### src/rtl/crc8_serial_gen.sv
// Serial CRC-8 generator: passes data bits through with one-cycle latency, then appends
// the 8-bit CRC MSB first.
module crc8_serial_gen #(
  parameter logic [7:0] POLY = 8'h07,
  parameter logic [7:0] INIT = 8'h00
) (
  input  logic       clk,
  input  logic       rst,
  input  logic       din,
  input  logic       din_valid,
  input  logic       din_last,
  output logic       din_ready,
  output logic       dout,
  output logic       dout_valid,
  output logic [7:0] crc_out,
  output logic       done,
  output logic       busy
);

  typedef enum logic {StData, StAppend} state_e;

  state_e     state_q, state_d;
  logic [7:0] crc_q, crc_d;
  logic [2:0] cnt_q, cnt_d;
  logic       dout_q, dout_d;
  logic       dout_valid_q, dout_valid_d;
  logic [7:0] crc_out_q, crc_out_d;
  logic       done_q, done_d;

  logic       accept;
  logic       fb;
  logic [7:0] crc_upd;

  assign din_ready = (state_q == StData);
  assign busy      = (state_q == StAppend);
  assign accept    = din_valid & din_ready;

  // One LFSR step; bit 7 is shifted out and only feeds the XOR tap.
  assign fb      = crc_q[7] ^ din;
  assign crc_upd = {crc_q[6:0], 1'b0} ^ (fb ? POLY : 8'h00);

  always_comb begin
    state_d      = state_q;
    crc_d        = crc_q;
    cnt_d        = cnt_q;
    dout_d       = 1'b0;
    dout_valid_d = 1'b0;
    crc_out_d    = crc_out_q;
    done_d       = 1'b0;
    unique case (state_q)
      StData: begin
        if (accept) begin
          dout_d       = din;
          dout_valid_d = 1'b1;
          crc_d        = crc_upd;
          if (din_last) begin
            crc_out_d = crc_upd;
            cnt_d     = 3'd7;
            state_d   = StAppend;
          end
        end
      end
      StAppend: begin
        // The CRC register doubles as the output shift register.
        dout_d       = crc_q[7];
        dout_valid_d = 1'b1;
        crc_d        = {crc_q[6:0], 1'b0};
        cnt_d        = cnt_q - 3'd1;
        if (cnt_q == 3'd0) begin
          state_d = StData;
          crc_d   = INIT;
          done_d  = 1'b1;
        end
      end
    endcase
  end

  always_ff @(posedge clk) begin
    if (rst) begin
      state_q      <= StData;
      crc_q        <= INIT;
      cnt_q        <= 3'd0;
      dout_q       <= 1'b0;
      dout_valid_q <= 1'b0;
      crc_out_q    <= 8'h00;
      done_q       <= 1'b0;
    end else begin
      state_q      <= state_d;
      crc_q        <= crc_d;
      cnt_q        <= cnt_d;
      dout_q       <= dout_d;
      dout_valid_q <= dout_valid_d;
      crc_out_q    <= crc_out_d;
      done_q       <= done_d;
    end
  end

  assign dout       = dout_q;
  assign dout_valid = dout_valid_q;
  assign crc_out    = crc_out_q;
  assign done       = done_q;

endmodule

### config.mk
export PLATFORM = asap7
export DESIGN_NAME = crc8_serial_gen
export DESIGN_NICKNAME = d
export VERILOG_FILES = /design/src/rtl/crc8_serial_gen.sv
export SDC_FILE = /design/constraint.sdc
export NUM_CORES = 1
export LEC_CHECK = 0
export BUFFER_PORTS_ARGS = -buffer_cell BUFx3_ASAP7_75t_R
export CORE_UTILIZATION = 52
export CORNER = WC
export CTS_BUF_LIST = BUFx16f_ASAP7_75t_R
export CTS_CLUSTER_DIAMETER = 20
export CTS_CLUSTER_SIZE = 25
export DETAILED_ROUTE_END_ITERATION = 12
export PLACE_DENSITY = 0.75
export SLEW_MARGIN = 20
export SYNTH_ARGS = -nofsm -noshare
export SYNTH_HDL_FRONTEND = slang
export SYNTH_SLANG_ARGS = --single-unit
### constraint.sdc
# times in ps, capacitances in fF
create_clock -name clk -period 440 [get_ports clk]
set_clock_uncertainty 10 [all_clocks]
set_input_delay 44 -clock clk [delete_from_list [all_inputs] [get_ports clk]]
set_output_delay 44 -clock clk [all_outputs]
set_load 2 [all_outputs]
==> results of run 1 <==
[critical path, cell delays in order (launching register included)]
cell,delay [ps]
DFFHQNx1,121
BUFx3,75
NOR2x1,45
AO21x1,44
AOI221x1,22
[routing by layer]
layer  vias up  track usage [%]  share of wire (%)
M6           0                0                  0
M4          12             1.89                8.2
M5           0             2.91                4.7
M7           -                0                  0
M3          42             10.2                 48
M1         412                -                  -
M2         531             10.9                 38
[sequential cells by signal, summed over array words and instances (netlist names)]
signal      count
busy            1
cnt_q           3
crc_out         8
crc_q           8
done            1
dout            1
dout_valid      1
[cell families (layout without fill, tap and decap cells)]
kind of cell | after synthesis | after routing | synth area share [%]
AOI/OAI and AO/OA | 32 | 32 | 25.8
and+or+nand+nor | 28 | 28 | 16.8
DFF | 23 | 23 | 38.9
buffers and inverters | 36 | 43 | 15.7
xor gates and xnor gates | 3 | 3 | 2.79
[final timing paths]
| path | slack (ps) | end |
|---|---|---|
| min reg2reg | 74 | crc_q[3] |
| max | 95 | cnt_q[1] |
| min | 13 | busy |
| max reg2reg | 95 | cnt_q[1] |
[cell type report]
cell class                 instances  share of cell area [%]
multi-input combinational         63                    40.5
sequential                        23                    34.8
inverter                          21                    4.84
clock inverter                     1                   0.303
tap                               42                    6.35
timing repair buffer              18                    8.17
clock buffer                       3                    4.99
[power by group]
part	switching [mW]	internal, mW
Clock	0.0177	0.0374
Combinational	0.0114	0.0121
Sequential	0.00403	0.0549
Total	0.0332	0.104
[synthesized netlist by cell type]
| library cell | instances |
|---|---|
| BUFx6f | 2 |
| INVx2 | 1 |
| BUFx3 | 5 |
| NAND2x1 | 7 |
| AOI221x1 | 2 |
| AND2x2 | 2 |
| AOI21x1 | 2 |
| AO21x1 | 5 |
| NOR3x2 | 1 |
| NAND3x2 | 1 |
| OA211x2 | 8 |
| AO31x2 | 2 |
| BUFx2 | 4 |
| BUFx4f | 1 |
| XNOR2x2 | 3 |
| OA31x2 | 2 |
| INVx1 | 20 |
| AOI211x1 | 5 |
| OA21x2 | 1 |
| NOR2x1 | 6 |
| AND3x1 | 9 |
| OAI21x1 | 1 |
| BUFx12f | 2 |
| AND3x2 | 1 |
| AND4x1 | 1 |
| BUFx5 | 1 |
| AO21x2 | 2 |
| AO32x1 | 2 |
| DFFHQNx1 | 23 |
[layout by cell type (no fill, tap or decap), types with 2 or more instances in the layout]
cell      instances
AND3x1            9
OA211x2           8
AOI221x1          2
BUFx16f           3
AO21x2            2
NAND2x1           7
AOI211x1          5
AO32x1            2
DFFHQNx1         23
AO21x1            5
OA31x2            2
AND2x2            2
AO31x2            2
XNOR2x2           3
INVx1            20
NOR2x1            6
INVx2             2
BUFx3            18
AOI21x1           2
==> flow_metrics.tcl, run 1 <==
set metrics [dict create \
    cp-end-kind "flop" \
    syn_nets 127 \
    avgViaCountPerCell 5.83 \
    finalWirelength_um 232 \
    fmax_ghz 2.90 \
    ctsHoldBuffers 0 \
    hpwl_um 171 \
    tightest_slew_ps 145 \
    ys_top_cells_by_area "DFFHQNx1, OA211x2, AOI211x1" \
    drc 0 \
    grt_first_pass_wirelength_um 401 \
    dr_wl_m4_um 19 \
    ant_nets 0 \
    ys_seq_area_share_pct 38.9 \
    netlist_area_um2 17.2 \
    gp_congestion 0.475 \
    multiInputGateArea_um2 7.81 \
    clk_pin_slew_ps 15 \
    core_um2 32.5 \
    wl_m3_um 111 \
    syn_to_final_growth_pct 11.8 \
    p_per_area_mw_per_mm2 7150 \
    grt_remaining_overflow 0 \
    cp-startpoint "busy" \
    synthCells 122 \
    fillers 155 \
    port_buffers 17 \
    seqCellArea_um2 6.71 \
    fin_crit_ps 345 \
    design_area_um2 19.3 \
    final_util_pct 59.4 \
    path_class "flop to flop" \
    die_area_um2 60.2 \
    r2r-start "busy" \
    outcome "finished clean" \
    p_leak_nw 224 \
    io_pins 18 \
    drv_slew 0 \
    cts-resized-gates 0 \
    rsz0062_at_grt "no" \
    cts.sink_count 23 \
    firstDrtPassIters 3 \
    cts.htree.levels 1 \
    final_layout_size_suffix_gt1_share_pct 35.7 \
    cts_buffers 3 \
    min_path_cells 2 \
    peakVddDrop_mv 4.75 \
    synth_top_area_share_pct 38.9 \
    synth_top_area_cell "DFFHQNx1" \
    worst_slack_ps 95.2 \
    clk_latency_ps 51 \
    antennaDiodeCount 0 \
    cts_setup_buffers 0 \
    postSynthAreaPerCell_um2 0.141 \
    power_mw 0.138 \
    vias 997 \
    wl_per_cell_um 1.36 \
    hold_slack_ps 12.7 \
    startpoint_type "flop" \
    worstRegToRegCells 4 \
    fin_nets 135 \
    synth-seq-cells 23 \
    initial_core_util_pct 53.1 \
    ys_types 29 \
    period_share_pct 78.4 \
    cts_root_buffer "BUFx16f" \
    die_w_um 7.76 \
    track_usage_pct 5.25 \
    wl_m2_um 89 \
    fp.dieH_um 7.76 \
    postPlaceCellArea_um2 18.3 \
    maxCapViolations 0 \
    drt-initial-drc-count 38 \
    setup-tns-final_ps 0 \
    dp.cells 167 \
    stdcell_count 171 \
    cts.path.max_buffers 2 \
    setup_viol 0 \
    critPathMaxFanout 16 \
    ys.warnings.count 1 \
    worstPathRequired_ps 457 \
    min_path_type "input pin to flop" \
    min_from "rst" \
    relSlewSlack_pct 54.7 \
    worst_ep_arrival_time_ps 361 \
    finalHoldViolCount 0 \
    row_count 21 \
    grt_pass1_vias 988 \
    grt_start_max_net_pins 20 \
    cts_tree "built" \
    post-place-ws_ps 97.9 \
]
Power figures use the tool's default switching activity.
==> run 2, diff against run 1 <==
==> constraint.sdc (replaced) <==
# times in ps, capacitances in fF
create_clock -name clk -period 320 [get_ports clk]
set_clock_uncertainty 10 [all_clocks]
set_input_delay 32 -clock clk [delete_from_list [all_inputs] [get_ports clk]]
set_output_delay 32 -clock clk [all_outputs]
set_load 2 [all_outputs]
==> run 2 against run 1 <==
Clock power is 37% higher. Cell count is 3.5% higher. Non-clock buffer count is 6 higher. Register-to-register slack worse by 83 ps. Utilization is 1.6 points higher. Sequential share of layout area is 0.82 points lower. Clock-buffer cell count stayed put. Global-route usage is 0.78 points higher. Via count is 2.8% higher. Critical path depth is 1 lower.
==> flow_metrics.tcl, run 2 (synthesis gave the netlist of run 1 again) <==
set metrics [dict create \
    drv_slew 0 \
    grt_start_max_net_pins 20 \
    fin_nets 141 \
    initial_core_util_pct 53.1 \
    gp_congestion 0.467 \
    cts_setup_buffers 0 \
    r2r_slack_ps 12 \
    fmax_ghz 3.24 \
    syn_to_final_growth_pct 14.8 \
    p_leak_nw 234 \
    path_class "flop to flop" \
    post-place-ws_ps 10.3 \
    p_per_area_mw_per_mm2 9640 \
    ant_nets 0 \
    cts.path.max_buffers 2 \
    mostFrequentLayoutCell "DFFHQNx1" \
    clk_latency_ps 51 \
    period_share_pct 96.3 \
    antennaDiodeCount 0 \
    worstRegToRegCells 3 \
    worst_slack_ps 11.7 \
    avgViaCountPerCell 5.79 \
    r2r_end "crc_q[1]" \
    row_count 21 \
    min_path_type "input pin to flop" \
    power_mw 0.191 \
    grt_pass1_vias 1061 \
    final_cell_mix "DFFHQNx1, INVx1, BUFx3" \
    drt-initial-drc-count 27 \
    cp-end-kind "flop" \
    core_um2 32.5 \
    finalHoldViolCount 0 \
    grt_remaining_overflow 0 \
    min_path_cells 3 \
    vias 1025 \
    fin_crit_ps 308 \
    cts.sink_count 23 \
    stdcell_count 177 \
    setup_viol 0 \
    dp.cells 173 \
    cts_tree "built" \
    final_layout_size_suffix_gt1_share_pct 38.5 \
    rsz0062_at_grt "no" \
    critPathMaxFanout 7 \
    firstDrtPassIters 2 \
    cts_root_buffer "BUFx16f" \
    maxCapViolations 0 \
    grt_first_pass_wirelength_um 448 \
    relSlewSlack_pct 65.0 \
    port_buffers 17 \
    cts.htree.levels 1 \
    r2r-start "busy" \
    hpwl_um 189 \
    tightest_slew_ps 112 \
    io_pins 18 \
    fp.dieH_um 7.76 \
    fillers 158 \
    clk_pin_slew_ps 16 \
    peakVddDrop_mv 6.44 \
    hold_end "busy" \
    die_area_um2 60.2 \
    wl_per_cell_um 1.47 \
    min_from "rst" \
    finalWirelength_um 260 \
    outcome "finished clean" \
    cts_buffers 3 \
    setup-tns-final_ps 0 \
    drc 0 \
    die_w_um 7.76 \
    startpoint_type "flop" \
    track_usage_pct 6.03 \
    worstPathRequired_ps 356 \
    worst_ep_arrival_time_ps 344 \
]
-- run 2: cell count changes in the layout (fill, tap and decap cells not counted) --
cell,delta
INVx2,-1
DFFHQNx2,+1
BUFx6f,+1
DFFHQNx1,-1
BUFx2,+5
INVx1,+1
-- run 2: where the power goes --
part | leakage (nW) | switching, mW | internal, mW | total [mW]
sequential | 63.7 | 0.00554 | 0.0756 | 0.0812
combinational | 148 | 0.0164 | 0.0177 | 0.0342
clock | 21.6 | 0.0243 | 0.0512 | 0.0755
-- run 2: per-layer routing --
metal / global-route usage (%) / up-vias / routed length (um)
M1: - / 424 / -
M2: 11.0 / 550 / 94
M3: 12.9 / 38 / 137
M4: 2.52 / 13 / 17
M5: 3.13 / 0 / 11
M6: 0 / 0 / 0
M7: 0 / - / 0
-- run 2: through the flow --
stage	utilization [%]	hold WS (ps)	instance area, um^2
3_5_place_dp	57.8	77.5	18.8
4_1_cts	60.9	30.5	19.8
5_1_grt	61.0	32.3	19.8
3_3_place_gp	57.8	76.6	18.8
2_1_floorplan	-	40.7	17.2
6_report	61.0	29.7	19.8
-- run 2: what timing repair did --
item,in CTS,in global routing
setup endpoints to repair,0,1
gates resized for setup,0,1
endpoints found under the hold margin,0,0
hold buffers,0,0
-- run 2: final cells by class --
class / instances / area, um^2 / share of cell area, %
Tap cell: 42 / 1.22 / 6.19
Sequential cell: 23 / 6.72 / 34.0
Clock buffer: 3 / 0.962 / 4.86
Multi-Input combinational cell: 63 / 7.81 / 39.5
Timing Repair Buffer: 24 / 2.08 / 10.5
Inverter: 21 / 0.933 / 4.72
Clock inverter: 1 / 0.0437 / 0.221
-- run 2: worst max-delay path, stage by stage, from the launching register on --
cell	delay, ps
DFFHQNx2	122
BUFx2	60
OA211x2	62
AO32x1	47
-- run 2: worst max-delay path by stage --
stage | slack [ps] | from | end | depth (start not counted)
4_1_cts | 7 | busy | cnt_q[1] | 4
2_1_floorplan | 2 | busy | crc_out[3] | 4
3_3_place_gp | 19 | busy | crc_q[2] | 3
3_5_place_dp | 10 | busy | cnt_q[1] | 4
6_report | 12 | busy | crc_q[1] | 3
5_1_grt | 6 | busy | crc_q[2] | 3
==> run 3, diff against run 2 <==
==> constraint.sdc (replaced) <==
# times in ps, capacitances in fF
create_clock -name clk -period 325 [get_ports clk]
set_clock_uncertainty 10 [all_clocks]
set_input_delay 32.5 -clock clk [delete_from_list [all_inputs] [get_ports clk]]
set_output_delay 32.5 -clock clk [all_outputs]
set_load 2 [all_outputs]
==> run 3 against run 2 <==
Power is 2.0% lower. Register-to-register slack hardly changed. Critical endpoint is now crc_q[2]. Sequential share of layout area is 0.15 points higher. First-iteration DRC count is 3.7% lower. Worst hold slack better by 1.2 ps. Largest cell class unchanged.
==> flow_metrics.tcl, run 3 (synthesis gave the netlist of run 1 again) <==
set metrics [dict create \
    row_count 21 \
    final_layout_size_suffix_gt1_share_pct 38.1 \
    track_usage_pct 5.71 \
    p_leak_nw 231 \
    initial_core_util_pct 53.1 \
    hold_slack_ps 30.9 \
    cts_root_buffer "BUFx16f" \
    io_pins 18 \
    syn_to_final_growth_pct 14.3 \
    die_w_um 7.76 \
    worstPathRequired_ps 360 \
    drt-initial-drc-count 26 \
    mostFrequentLayoutCell "DFFHQNx1" \
    min_from "rst" \
    hpwl_um 184 \
    grt_start_max_net_pins 20 \
    min_path_type "input pin to flop" \
    final_util_pct 60.7 \
    worst_ep_arrival_time_ps 348 \
    vias 1033 \
    wl_m2_um 96 \
    core_um2 32.5 \
    peakVddDrop_mv 6.97 \
    startpoint_type "flop" \
    fin_crit_ps 313 \
    grt_remaining_overflow 0 \
    post-place-ws_ps 13.6 \
    antennaDiodeCount 0 \
    gp_congestion 0.462 \
    ctsHoldBuffers 0 \
    setup_viol 0 \
    dr_wl_m4_um 15 \
    wl_per_cell_um 1.45 \
    final_cell_mix "DFFHQNx1, INVx1, BUFx3" \
    period_share_pct 96.4 \
    outcome "finished clean" \
    relSlewSlack_pct 67.8 \
    grt_pass1_vias 1052 \
    fin_nets 140 \
    worstRegToRegCells 3 \
    maxCapViolations 0 \
    firstDrtPassIters 2 \
    min_path_cells 3 \
    p_per_area_mw_per_mm2 9490 \
    cts_setup_buffers 0 \
    r2r-start "busy" \
    finalHoldViolCount 0 \
    fmax_ghz 3.19 \
    cts_tree "built" \
    rsz0062_at_grt "no" \
    die_area_um2 60.2 \
    tightest_slew_ps 103 \
    avgViaCountPerCell 5.87 \
    cts-resized-gates 0 \
    cts.path.max_buffers 2 \
    grt_first_pass_wirelength_um 436 \
    postPlaceCellArea_um2 18.7 \
    cts.htree.levels 1 \
    hold_end "busy" \
    worst_slack_ps 11.7 \
    path_class "flop to flop" \
    fp.dieH_um 7.76 \
    fillers 163 \
    setup-tns-final_ps 0 \
    finalWirelength_um 256 \
    drc 0 \
    r2r_end "crc_q[2]" \
    cp-end-kind "flop" \
    wl_m3_um 133 \
    clk_pin_slew_ps 15 \
    r2r_slack_ps 12 \
    cts.sink_count 23 \
    ant_nets 0 \
    cts_buffers 3 \
    port_buffers 17 \
    clk_latency_ps 51 \
    design_area_um2 19.7 \
    drv_slew 0 \
    critPathMaxFanout 8 \
]
## run 3: where the power goes
| part | total, mW | leakage (nW) | internal (mW) | switching (mW) |
|---|---|---|---|---|
| Sequential | 0.0801 | 63.7 | 0.0744 | 0.00562 |
| Clock | 0.0738 | 21.6 | 0.0504 | 0.0233 |
| Combinational | 0.0332 | 146 | 0.0172 | 0.0158 |
| Total | 0.187 | 231 | 0.142 | 0.0448 |
## run 3: layout make-up
cell class	instances	area, um^2	area share (%)
multi-input combinational	63	7.81	39.7
sequential	23	6.72	34.1
timing repair buffer	23	2.00	10.1
tap	42	1.22	6.22
clock buffer	3	0.962	4.89
inverter	21	0.933	4.74
clock inverter	1	0.0437	0.222
## run 3: stage by stage
step,cells,total power [mW]
2_1_floorplan,122,0.112
3_3_place_gp,172,0.114
3_5_place_dp,172,0.115
4_1_cts,176,0.188
5_1_grt,176,0.191
6_report,176,0.187
## run 3: worst max path at each step
| stage | from | end |
|---|---|---|
| after global placement | busy | crc_q[2] |
| after detailed placement | busy | crc_q[2] |
| after global routing | busy | crc_q[1] |
| final | busy | crc_q[2] |
| after floorplan | busy | crc_out[3] |
| after CTS | busy | crc_q[2] |
## run 3: metal layers
metal | GRT usage (%) | part of all wire (%) | vias to the layer above
M4 | 2.10 | 5.9 | 12
M3 | 12.0 | 52 | 32
M5 | 2.54 | 3.5 | 0
M7 | 0 | 0 | -
M6 | 0 | 0 | 0
M1 | - | - | 422
M2 | 11.3 | 38 | 567
## run 3: worst max-delay path: stages, from the launching register on
cell	delay, ps
DFFHQNx2	126
BUFx2	62
OA211x2	62
AO32x1	46
